[config.mk]
export PLATFORM = asap7
export DESIGN_NAME = calc_sequencer
export DESIGN_NICKNAME = d
export VERILOG_FILES = /design/src/rtl/calc_pkg.sv /design/src/rtl/calc_alu.sv /design/src/rtl/calc_sequencer.sv
export SDC_FILE = /design/constraint.sdc
export NUM_CORES = 1
export LEC_CHECK = 0
export BUFFER_PORTS_ARGS = -buffer_cell BUFx4_ASAP7_75t_R
export CELL_PAD_IN_SITES_DETAIL_PLACEMENT = 1
export CELL_PAD_IN_SITES_GLOBAL_PLACEMENT = 2
export CORE_MARGIN = 1.2
export CORE_UTILIZATION = 37
export CORNER = TC
export DETAILED_ROUTE_END_ITERATION = 16
export PLACE_DENSITY = 0.92
export REMOVE_ABC_BUFFERS = 1
export SYNTH_ARGS = -nofsm -noshare
export SYNTH_HDL_FRONTEND = slang
export SYNTH_HIERARCHICAL = 1
export SYNTH_MINIMUM_KEEP_SIZE = 0
export SYNTH_SLANG_ARGS = --single-unit
export TNS_END_PERCENT = 50
[constraint.sdc]
# times in ps, capacitances in fF
create_clock -name nclk -period 490 [get_ports nclk]
set_input_delay 24.5 -clock nclk [delete_from_list [all_inputs] [get_ports nclk]]
set_output_delay 24.5 -clock nclk [all_outputs]
set_load 10 [all_outputs]
[src/rtl/calc_pkg.sv]
// Shared opcodes, FSM state encoding and default widths for the calculator
// sequencer and its ALU.
package calc_pkg;

  localparam int DEF_DATA_W = 8;
  localparam int DEF_ADDR_W = 4;

  localparam logic [2:0] OP_ADD = 3'd0;
  localparam logic [2:0] OP_SUB = 3'd1;
  localparam logic [2:0] OP_AND = 3'd2;
  localparam logic [2:0] OP_OR  = 3'd3;
  localparam logic [2:0] OP_XOR = 3'd4;
  localparam logic [2:0] OP_LDI = 3'd5;
  localparam logic [2:0] OP_MOV = 3'd6;
  localparam logic [2:0] OP_NOP = 3'd7;

  typedef enum logic [1:0] {
    S_IDLE  = 2'd0,
    S_READ  = 2'd1,
    S_EXEC  = 2'd2,
    S_WRITE = 2'd3
  } state_t;

endpackage

[src/rtl/calc_alu.sv]
// Combinational ALU: result, carry/borrow, zero, and whether the opcode
// is allowed to touch the flags.
module calc_alu
  import calc_pkg::*;
#(
  parameter int DATA_W = DEF_DATA_W
) (
  input  logic [2:0]        op,
  input  logic [DATA_W-1:0] a,
  input  logic [DATA_W-1:0] b,
  input  logic [DATA_W-1:0] imm,
  output logic [DATA_W-1:0] res,
  output logic              c,
  output logic              z,
  output logic              upd_flags
);

  logic [DATA_W:0] sum;

  always_comb begin
    sum       = '0;
    res       = '0;
    c         = 1'b0;
    upd_flags = 1'b1;
    case (op)
      OP_ADD: begin
        sum = {1'b0, a} + {1'b0, b};
        res = sum[DATA_W-1:0];
        c   = sum[DATA_W];
      end
      OP_SUB: begin
        res = a - b;
        c   = (a < b);
      end
      OP_AND: res = a & b;
      OP_OR:  res = a | b;
      OP_XOR: res = a ^ b;
      OP_LDI: begin
        res       = imm;
        upd_flags = 1'b0;
      end
      OP_MOV: res = a;
      default: upd_flags = 1'b0;
    endcase
  end

  assign z = (res == '0);

endmodule

[src/rtl/calc_sequencer.sv]
// Four-phase controller for the 16x8 register file: fetch operands, execute,
// write back on the falling edge of the WRITE cycle.
//
//   state   | meaning
//   S_IDLE  | ready for an instruction
//   S_READ  | read addresses driven, operands latched at next edge
//   S_EXEC  | ALU evaluates, result/flags latched at next edge
//   S_WRITE | rf_we/done asserted, register file commits on falling edge
module calc_sequencer
  import calc_pkg::*;
#(
  parameter int DATA_W = DEF_DATA_W,
  parameter int ADDR_W = DEF_ADDR_W
) (
  input  logic              nclk,
  input  logic              reset,
  input  logic              instr_valid,
  output logic              instr_ready,
  input  logic [2:0]        instr_op,
  input  logic [ADDR_W-1:0] instr_rd,
  input  logic [ADDR_W-1:0] instr_ra,
  input  logic [ADDR_W-1:0] instr_rb,
  input  logic [DATA_W-1:0] instr_imm,
  output logic [ADDR_W-1:0] rf_addr_a,
  output logic [ADDR_W-1:0] rf_addr_b,
  output logic [ADDR_W-1:0] rf_addr_d,
  output logic [DATA_W-1:0] rf_data_in,
  output logic              rf_we,
  input  logic [DATA_W-1:0] rf_out_a,
  input  logic [DATA_W-1:0] rf_out_b,
  output logic [DATA_W-1:0] result,
  output logic              flag_c,
  output logic              flag_z,
  output logic              done,
  output logic              busy
);

  state_t            state;
  logic [2:0]        op_q;
  logic [ADDR_W-1:0] rd_q, ra_q, rb_q;
  logic [DATA_W-1:0] imm_q, op_a, op_b;
  logic [DATA_W-1:0] alu_res;
  logic              alu_c, alu_z, alu_upd;

  calc_alu #(.DATA_W(DATA_W)) u_alu (
    .op        (op_q),
    .a         (op_a),
    .b         (op_b),
    .imm       (imm_q),
    .res       (alu_res),
    .c         (alu_c),
    .z         (alu_z),
    .upd_flags (alu_upd)
  );

  // Strobes are flops so rf_we cannot glitch around the falling-edge write.
  always_ff @(posedge nclk or posedge reset) begin
    if (reset) begin
      state       <= S_IDLE;
      op_q        <= '0;
      rd_q        <= '0;
      ra_q        <= '0;
      rb_q        <= '0;
      imm_q       <= '0;
      op_a        <= '0;
      op_b        <= '0;
      result      <= '0;
      flag_c      <= 1'b0;
      flag_z      <= 1'b0;
      rf_we       <= 1'b0;
      done        <= 1'b0;
      busy        <= 1'b0;
      instr_ready <= 1'b1;
    end else begin
      case (state)
        S_IDLE: begin
          if (instr_valid) begin
            op_q        <= instr_op;
            rd_q        <= instr_rd;
            ra_q        <= instr_ra;
            rb_q        <= instr_rb;
            imm_q       <= instr_imm;
            busy        <= 1'b1;
            instr_ready <= 1'b0;
            state       <= S_READ;
          end
        end
        S_READ: begin
          op_a  <= rf_out_a;
          op_b  <= rf_out_b;
          state <= S_EXEC;
        end
        S_EXEC: begin
          if (op_q != OP_NOP) result <= alu_res;
          if (alu_upd) begin
            flag_c <= alu_c;
            flag_z <= alu_z;
          end
          rf_we <= (op_q != OP_NOP);
          done  <= 1'b1;
          state <= S_WRITE;
        end
        S_WRITE: begin
          rf_we       <= 1'b0;
          done        <= 1'b0;
          busy        <= 1'b0;
          instr_ready <= 1'b1;
          state       <= S_IDLE;
        end
        default: state <= S_IDLE;
      endcase
    end
  end

  assign rf_addr_a  = ra_q;
  assign rf_addr_b  = rb_q;
  assign rf_addr_d  = rd_q;
  assign rf_data_in = result;

endmodule

==> impl_metrics.ini, run 1 <==
[cells_and_area]
instances_no_fill = 672
drive_gt1_frac = 0.431
nNetsFinal = 626
fill_cells = 1017
syn_to_final_growth_pct = 24.4
diodes = 0

[clock_tree]
cts_root_buf = BUFx4
cts_tree = built
clock_sinks = 55
cts.path.max_buffers = 2
clock_latency_ps = 63
cts_buffers = 5
path_clk_slew_ps = 31
postCtsSetupRepairBufs = 0
htree_levels = 2

[placement]
io_buffers = 75
dp_hpwl_um = 946
gp_congestion = 0.584
dp_slack_ps = 36.9
place_inst = 624

[sta]
final-max-slew-violation-count = 0
final.min_clock_period_ps = 462
setup_slack_ps = 27.7
rsz0062_at_grt = false
clock_skew_ps = 4.64
worst_pin_slew_ps = 222
setup_violations = 0
slew_headroom = 0.306
finalCritPeriodShare = 0.943
worst_hold_slack_ps = 4.74
setup_tns_ps = 0
finalHoldViolations = 0
clock.fmax_mhz = 2160

[yosys]
yosys_register_bits = 55
synth.yosys.warnings = 33
yosysSeqAreaShare = 0.367
syn_area_sq_um = 56.8
syn_inst = 433
synth_area_leaders = DFFASRHQNx1, OA21x2, INVx1
synth.distinct_cells = 46
netlist_top_cells_count = INVx1, OA21x2, DFFASRHQNx1, NAND2x1, AO21x1
ys_dominant_reg_cell = DFFASRHQNx1
avgSynthCellArea_sq_um = 0.131
yosysMostFrequentCell = INVx1
synth_top_cell_area_share = 0.367
synthArstFlopShare = 1.00
synth_area_leader_cell = DFFASRHQNx1

[routing]
routed_via_density = 6.36
drt-total-wl_um = 1290
drc_errors = 0
drt_pass1_iterations = 4
vias = 4273
ant_nets = 0
drtIter0Drc = 103
wl_per_cell_um = 1.92

[setup_path]
crit_required_ps = 537
setup.worst_path.end_class = flop
arrival_ps = 509
reg2reg_from = op_b[1]
r2r-end = flag_z
startpoint_type = flop
r2r_cells = 12
path_max_fanout = 5
worstSetupPathType = reg2reg
r2r_slack_ps = 28

[floorplan]
initial_core_util = 0.380
die_w_um = 14.8
fp.dieH_um = 14.8
fp.coreArea_sq_um = 150
die_area_sq_um = 219
rows = 45
pin_count = 76

[power_and_ir_drop]
power_density_nw_per_um2 = 18800
vdd_drop_max_mv = 3.65
p_leak_uw = 0.0486
power_uw = 1330

[min_path]
hp-start = instr_op[2]
holdPathEnd = op_q[2]
holdPathStages = 3
hold_class = in2reg

[global_route]
first_global_vias = 4186
grt_max_degree = 47
grt_pass1_wl_um = 2050
grt.total_usage = 0.0732
grt-ovfl-total = 0

[status]
outcome = finished, final reports clean

[job]
max-cap-violations = 0
==> final cells by class <==
class / count / area, sq um / share of cell area
tap: 90 / 2.62 / 0.0371
sequential: 55 / 20.8 / 0.295
clock inverter: 2 / 0.437 / 0.00619
tie: 55 / 2.41 / 0.0340
clock buffer: 6 / 0.685 / 0.00970
multi-input combinational: 257 / 28.7 / 0.406
timing repair buffer: 122 / 11.2 / 0.158
inverter: 85 / 3.78 / 0.0534
==> placed cells by master, fill, tap and decap left out, types with 6 or more instances in the layout <==
cell type    instances
OR2x2                6
AND2x2              15
BUFx4               80
OR4x1               11
OR3x1               23
OA21x2              57
BUFx2               40
MAJx2                6
AND3x1              12
INVx1               82
AO21x1              24
TIEHIx1             55
NAND2x1             29
BUFx3                7
AO22x1               6
XNOR2x2             10
DFFASRHQNx1         55
OA211x2              6
==> kinds of logic (layout without fill, tap and decap cells) <==
family          after synthesis  count (layout)  synth area share
compound gates              120             120             0.243
buf+inv                     120             215             0.127
simple gates                111             111             0.190
flops                        55              55             0.367
xor+xnor                     14              14            0.0395
fa+ha+maj                    12              12            0.0323
other cells                   1              55          0.000770
==> metrics by stage <==
stage               cell area (sq um)   util
detailed placement               66.6  0.445
CTS                              69.6  0.465
global placement                 66.6  0.445
floorplan                        55.7      -
finish                           70.7  0.472
global route                     70.7  0.472
==> metal layers <==
metal	up-vias	track usage	routed length, um
M2	2378	0.156	478
M7	-	0	0
M6	0	0	0
M1	1659	-	-
M3	192	0.151	655
M5	0	0.0248	56
M4	44	0.0243	97
==> registers in the layout, summed over array words and instances (netlist names) <==
| signal | cells |
|---|---|
| busy | 1 |
| done | 1 |
| flag_c | 1 |
| flag_z | 1 |
| imm_q | 8 |
| instr_ready | 1 |
| op_a | 8 |
| op_b | 8 |
| op_q | 3 |
| result | 8 |
| rf_addr_a | 4 |
| rf_addr_b | 4 |
| rf_addr_d | 4 |
| rf_we | 1 |
| state | 2 |
==> how the worst max path moves through the flow <==
| stage | from | to | slack (ps) | depth (start not counted) |
|---|---|---|---|---|
| floorplan | op_q[2] | flag_z | 46 | 10 |
| global placement | op_b[1] | flag_z | 46 | 12 |
| detailed placement | op_a[1] | flag_z | 37 | 12 |
| CTS | op_a[1] | flag_z | 30 | 12 |
| global route | op_a[1] | flag_z | 16 | 12 |
| finish | op_b[1] | flag_z | 28 | 12 |
==> repair_timing <==
item	4_1_cts	5_1_grt
resized for setup	0	0
hold endpoints to repair	51	15
hold buffers	25	15
==> critical path: stages, from the launching register on <==
cell,delay (ps)
DFFASRHQNx1,60
INVx1,32
INVx1,29
FAx1,46
FAx1,59
NAND2x1,13
AO32x1,35
AOI221x1,21
AND4x1,36
AND4x1,34
AND5x2,41
OR4x1,17
OA21x2,21
==> power by group <==
part           total, uW  internal (uW)  leakage (uW)  switching (uW)
combinational        982            432        0.0371             550
clock               75.2           28.5       0.00113            46.6
sequential           273            236        0.0103            36.6
total               1330            697        0.0486             633
Note: power is estimated with default switching activity, not from simulation.
==> run 2, diff against run 1 <==
--- a/config.mk
+++ b/config.mk
@@ -5,11 +5,12 @@
 export SDC_FILE = /design/constraint.sdc
 export NUM_CORES = 1
 export LEC_CHECK = 0
+export ABC_AREA = 1
 export BUFFER_PORTS_ARGS = -buffer_cell BUFx4_ASAP7_75t_R
 export CELL_PAD_IN_SITES_DETAIL_PLACEMENT = 1
 export CELL_PAD_IN_SITES_GLOBAL_PLACEMENT = 2
 export CORE_MARGIN = 1.2
-export CORE_UTILIZATION = 37
+export CORE_UTILIZATION = 38
 export CORNER = TC
 export DETAILED_ROUTE_END_ITERATION = 16
 export PLACE_DENSITY = 0.92
==> run 2 against run 1 <==
Sequential power fell by 2%; clock skew fell by 0.99 ps; wire length rose by 2.2%; setup slack improved by 50 ps; final area rose by 8.6%; largest power group unchanged; fmax rose by 12%; hold slack got worse by 3.2 ps; sequential share of layout area fell by 2.3 points; synthesized cell count rose by 12%; power rose by 3.7%.
==> impl_metrics.ini, run 2 <==
[global_route]
grt.total_usage = 0.0717
first_global_vias = 4447
grt_pass1_wl_um = 2140
grt-ovfl-total = 0
grt_max_degree = 56

[min_path]
hold_class = in2reg

[setup_path]
r2r-end = flag_z
r2r_slack_ps = 78
setup.worst_path.end_class = flop
reg2reg_from = op_a[1]
path_max_fanout = 6
crit_required_ps = 534
r2r_cells = 13
arrival_ps = 456
startpoint_type = flop
crit_start = op_a[1]
crit_end = flag_z
worstSetupPathType = reg2reg

[power_and_ir_drop]
power_density_nw_per_um2 = 18000
vdd_drop_max_mv = 3.43
p_leak_uw = 0.0516

[yosys]
ys_dominant_reg_cell = DFFASRHQNx1
synth.distinct_cells = 41
synth_top_cell_area_share = 0.327
syn_inst = 485
avgSynthCellArea_sq_um = 0.131
synthArstFlopShare = 1.00
synth_area_leaders = DFFASRHQNx1, OAI21x1, NAND2x1
yosys_register_bits = 55
synth_area_leader_cell = DFFASRHQNx1
netlist_top_cells_count = INVx1, NAND2x1, DFFASRHQNx1, OAI21x1, NOR2x1
yosysMostFrequentCell = INVx1
yosysSeqAreaShare = 0.327
synth.yosys.warnings = 33
syn_area_sq_um = 63.7

[placement]
dp_hpwl_um = 1050
io_buffers = 75
gp_congestion = 0.576
dp_slack_ps = 80.8

[routing]
ant_nets = 0
drtIter0Drc = 43
drt_pass1_iterations = 3
drc_errors = 0
drt-total-wl_um = 1320
routed_via_density = 5.96
wl_per_cell_um = 1.81
vias = 4331

[cells_and_area]
syn_to_final_growth_pct = 20.4
multiInputGateArea_sq_um = 35.0
drive_gt1_frac = 0.313
nNetsFinal = 677
mostFrequentLayoutCell = INVx1
fill_cells = 1114
regArea_sq_um = 20.8
diodes = 0
final_cell_mix = INVx1, BUFx4, NAND2x1

[floorplan]
die_area_sq_um = 236
rows = 47
fp.dieH_um = 15.4
die_w_um = 15.4
pin_count = 76
initial_core_util = 0.389
fp.coreArea_sq_um = 164

[clock_tree]
path_clk_slew_ps = 30
cts_root_buf = BUFx4
clock_sinks = 55
cts_buffers = 5
cts.path.max_buffers = 2
htree_levels = 2
clock_latency_ps = 61
postCtsSetupRepairBufs = 0
cts_tree = built
cts_resized = 0

[sta]
worst_pin_slew_ps = 248
finalCritPeriodShare = 0.840
clock.fmax_mhz = 2430
finalHoldViolations = 0
slew_headroom = 0.224
clock_skew_ps = 3.65
worst_hold_slack_ps = 1.51
final.min_clock_period_ps = 412
final-max-slew-violation-count = 0
rsz0062_at_grt = false
setup_tns_ps = 0
setup_slack_ps = 78.2
setup_violations = 0

[job]
max-cap-violations = 0

[status]
outcome = finished, final reports clean
==> run 2: routing by layer <==
layer  global-route usage  vias up  routed length (um)
M3                  0.158      138                 697
M5                 0.0177        0                  36
M2                  0.145     2411                 497
M1                      -     1743                   -
M6                      0        0                   0
M4                 0.0261       39                  83
M7                      0        -                   0
==> run 2: area by class of cell <==
type / count / share of cell area
Tie cell: 55 / 0.0314
Multi-Input combinational cell: 307 / 0.457
Sequential cell: 55 / 0.272
Timing Repair Buffer: 111 / 0.134
Inverter: 97 / 0.0591
Tap cell: 94 / 0.0357
Clock inverter: 1 / 0.00133
Clock buffer: 7 / 0.00988
==> run 2: cells by family after synthesis <==
kind of cell,count (synthesis),synth area share
xor+xnor,8,0.0206
buf+inv,122,0.123
flops,55,0.327
simple gates,173,0.287
compound gates,120,0.226
fa+ha+maj,6,0.0158
other cells,1,0.000686
==> run 2: report_power, final <==
group	internal, uW	switching (uW)	total (uW)
Combinational	340	700	1040
Sequential	227	41.0	268
Clock	28.8	43.0	71.7
Total	596	784	1380
==> run 2: per-stage QoR <==
step	util	cell area [sq um]	cells	total power, uW
2_1_floorplan	-	62.8	514	1140
3_3_place_gp	0.448	73.3	684	1300
3_5_place_dp	0.448	73.3	684	1320
4_1_cts	0.466	76.3	722	1390
5_1_grt	0.468	76.7	727	1440
6_report	0.468	76.7	727	1380
==> run 2: repair_timing <==
action	CTS	global route
hold endpoints to repair	30	5
endpoints found under the setup margin	0	0
hold buffers	30	5
==> run 2: worst max-delay path: stages (launching register included) <==
cell and delay (ps):
DFFASRHQNx1 60, INVx1 30, INVx1 34, FAx1 49, FAx1 87, OA22x2 33
NAND2x1 9, NOR2x1 16, NAND2x1 15, NOR2x2 12, NAND3x1 15, NOR2x2 12
NAND2x1 11, NAND2x1 12
==> run 2: worst min path at each step <==
stage                 startpoint            to  slack [ps]  depth (start not counted)
global placement        imm_q[1]      imm_q[1]          56                          1
finish               rf_out_a[3]       op_a[3]           2                          3
CTS                  rf_out_b[0]       op_b[0]         0.1                          3
detailed placement  rf_addr_a[0]  rf_addr_a[0]          57                          1
floorplan           instr_imm[0]      imm_q[0]          32                          2
global route         rf_out_b[5]       op_b[5]        0.03                          3
==> run 3, diff against run 2 <==
==> constraint.sdc (replaced) <==
# times in ps, capacitances in fF
create_clock -name nclk -period 380 [get_ports nclk]
set_input_delay 19 -clock nclk [delete_from_list [all_inputs] [get_ports nclk]]
set_output_delay 19 -clock nclk [all_outputs]
set_load 10 [all_outputs]
==> run 3 against run 2 <==
Highest routed layer unchanged; final area is 5.3% higher; core utilization is 2.5 points higher; critical path depth is 2 higher; largest power group unchanged; fmax is 8.8% higher; combinational power is 35% higher; first-iteration DRC count is 42% higher; largest cell class unchanged; clock power is 38% higher; die area stayed put.
==> impl_metrics.ini, run 3 (synthesized netlist as in run 2, its figures left out) <==
[global_route]
first_global_vias = 4875
grt.total_usage = 0.0775
grt_max_degree = 49
grt-ovfl-total = 0
grt_pass1_wl_um = 2340

[clock_tree]
path_clk_slew_ps = 34
htree_levels = 2
clock_latency_ps = 63
cts_buffers = 5
cts_tree = built
cts_root_buf = BUFx4
clock_sinks = 55
cts.path.max_buffers = 2

[sta]
setup_tns_ps = 0
setup_violations = 0
worst_hold_slack_ps = 4.92
finalHoldViolations = 0
finalCritPeriodShare = 0.996
final.min_clock_period_ps = 378
slew_headroom = 0.502
final-max-slew-violation-count = 0
clock.fmax_mhz = 2640
rsz0062_at_grt = true
clock_skew_ps = 5.55
worst_pin_slew_ps = 159

[placement]
io_buffers = 75
gp_congestion = 0.575
place_inst = 701
dp_hpwl_um = 1090

[routing]
ant_nets = 0
wl_per_cell_um = 1.81
drt_pass1_iterations = 3
routed_via_density = 5.98
drt-total-wl_um = 1410
drtIter0Drc = 61
drc_errors = 0
vias = 4649

[status]
outcome = finished, final reports clean

[floorplan]
fp.coreArea_sq_um = 164
rows = 47
fp.dieH_um = 15.4
initial_core_util = 0.389
die_w_um = 15.4
pin_count = 76
die_area_sq_um = 236

[setup_path]
setup.worst_path.end_class = flop
crit_required_ps = 424
worstSetupPathType = reg2reg
arrival_ps = 423
startpoint_type = flop
path_max_fanout = 4

[cells_and_area]
mostFrequentLayoutCell = INVx1
drive_gt1_frac = 0.365
diodes = 0
instances_no_fill = 777
syn_to_final_growth_pct = 26.7
final_cell_mix = INVx1, BUFx4, BUFx2
fill_cells = 1169
nNetsFinal = 727

[power_and_ir_drop]
p_leak_uw = 0.0562
vdd_drop_max_mv = 4.94
power_density_nw_per_um2 = 22800

[job]
max-cap-violations = 0

[min_path]
hold_class = in2async
## run 3: changes by cell type in the layout (fill, tap and decap cells not counted)
cell,change
BUFx8,+1
INVx4,+1
INVx2,+1
BUFx2,+29
BUFx3,+20
INVx5,-1
INVx1,-1
## run 3: report_power, final
| group | switching [uW] | leakage (uW) | internal, uW | total, uW |
|---|---|---|---|---|
| Sequential | 47.8 | 0.00948 | 292 | 340 |
| Clock | 56.0 | 0.00118 | 42.9 | 98.8 |
| Combinational | 923 | 0.0455 | 479 | 1400 |
## run 3: stage by stage
| step | worst slack (ps) | cell area, sq um | utilization | total power [uW] |
|---|---|---|---|---|
| global placement | 10.6 | 74.8 | 0.457 | 1710 |
| CTS | 0.517 | 80.5 | 0.491 | 1840 |
| finish | 1.62 | 80.7 | 0.493 | 1840 |
| detailed placement | 3.63 | 74.8 | 0.457 | 1730 |
| global route | -15.4 | 80.7 | 0.493 | 1920 |
| floorplan | -0.441 | 62.8 | - | 1470 |
## run 3: final cells by class
cell class,count,area [sq um],share of cell area
tap,94,2.74,0.0339
inverter,97,4.55,0.0563
multi-input combinational,307,35.0,0.434
timing repair buffer,161,14.2,0.176
tie,55,2.41,0.0298
sequential,55,20.8,0.258
clock buffer,7,0.860,0.0107
clock inverter,1,0.0875,0.00108
## run 3: what timing repair did
| item | CTS | global route |
|---|---|---|
| hold buffers | 64 | 1 |
| hold endpoints to repair | 69 | 1 |
| gates resized for setup | 0 | 1 |
| endpoints found under the setup margin | 1 | 2 |
| pin swaps | 7 | 6 |
| setup buffers | 1 | 2 |
## run 3: critical path, stage by stage (launching register included)
cell and delay (ps):
DFFASRHQNx1 61, INVx1 14, AND2x2 24, INVx2 9, FAx1 37, FAx1 53
NOR2x1 23, OAI21x1 15, OR2x2 27, AOI21x1 14, OAI21x1 16, NOR2x1 13
NAND2x1 14, NOR2x2 13, NAND2x1 11, NAND2x1 12
## run 3: final timing paths
path / start / end / slack (ps) / cells after the start
setup / recovery: op_a[0] / flag_z / 2 / 15
hold / removal: reset / rf_addr_b[2] / 5 / 3
setup reg to reg: op_a[0] / flag_z / 2 / 15
hold reg to reg: imm_q[3] / imm_q[3] / 55 / 1
max in group asynchronous: reset / op_a[4] / 267 / 4
min in group nclk: rf_out_a[0] / op_a[0] / 9 / 4
## run 3: metal layers
metal	GRT usage	vias to the layer above	routed length, um
M1	-	1842	-
M2	0.160	2591	532
M3	0.172	176	751
M4	0.0251	40	88
M5	0.0170	0	38
M6	0	0	0
M7	0	-	0
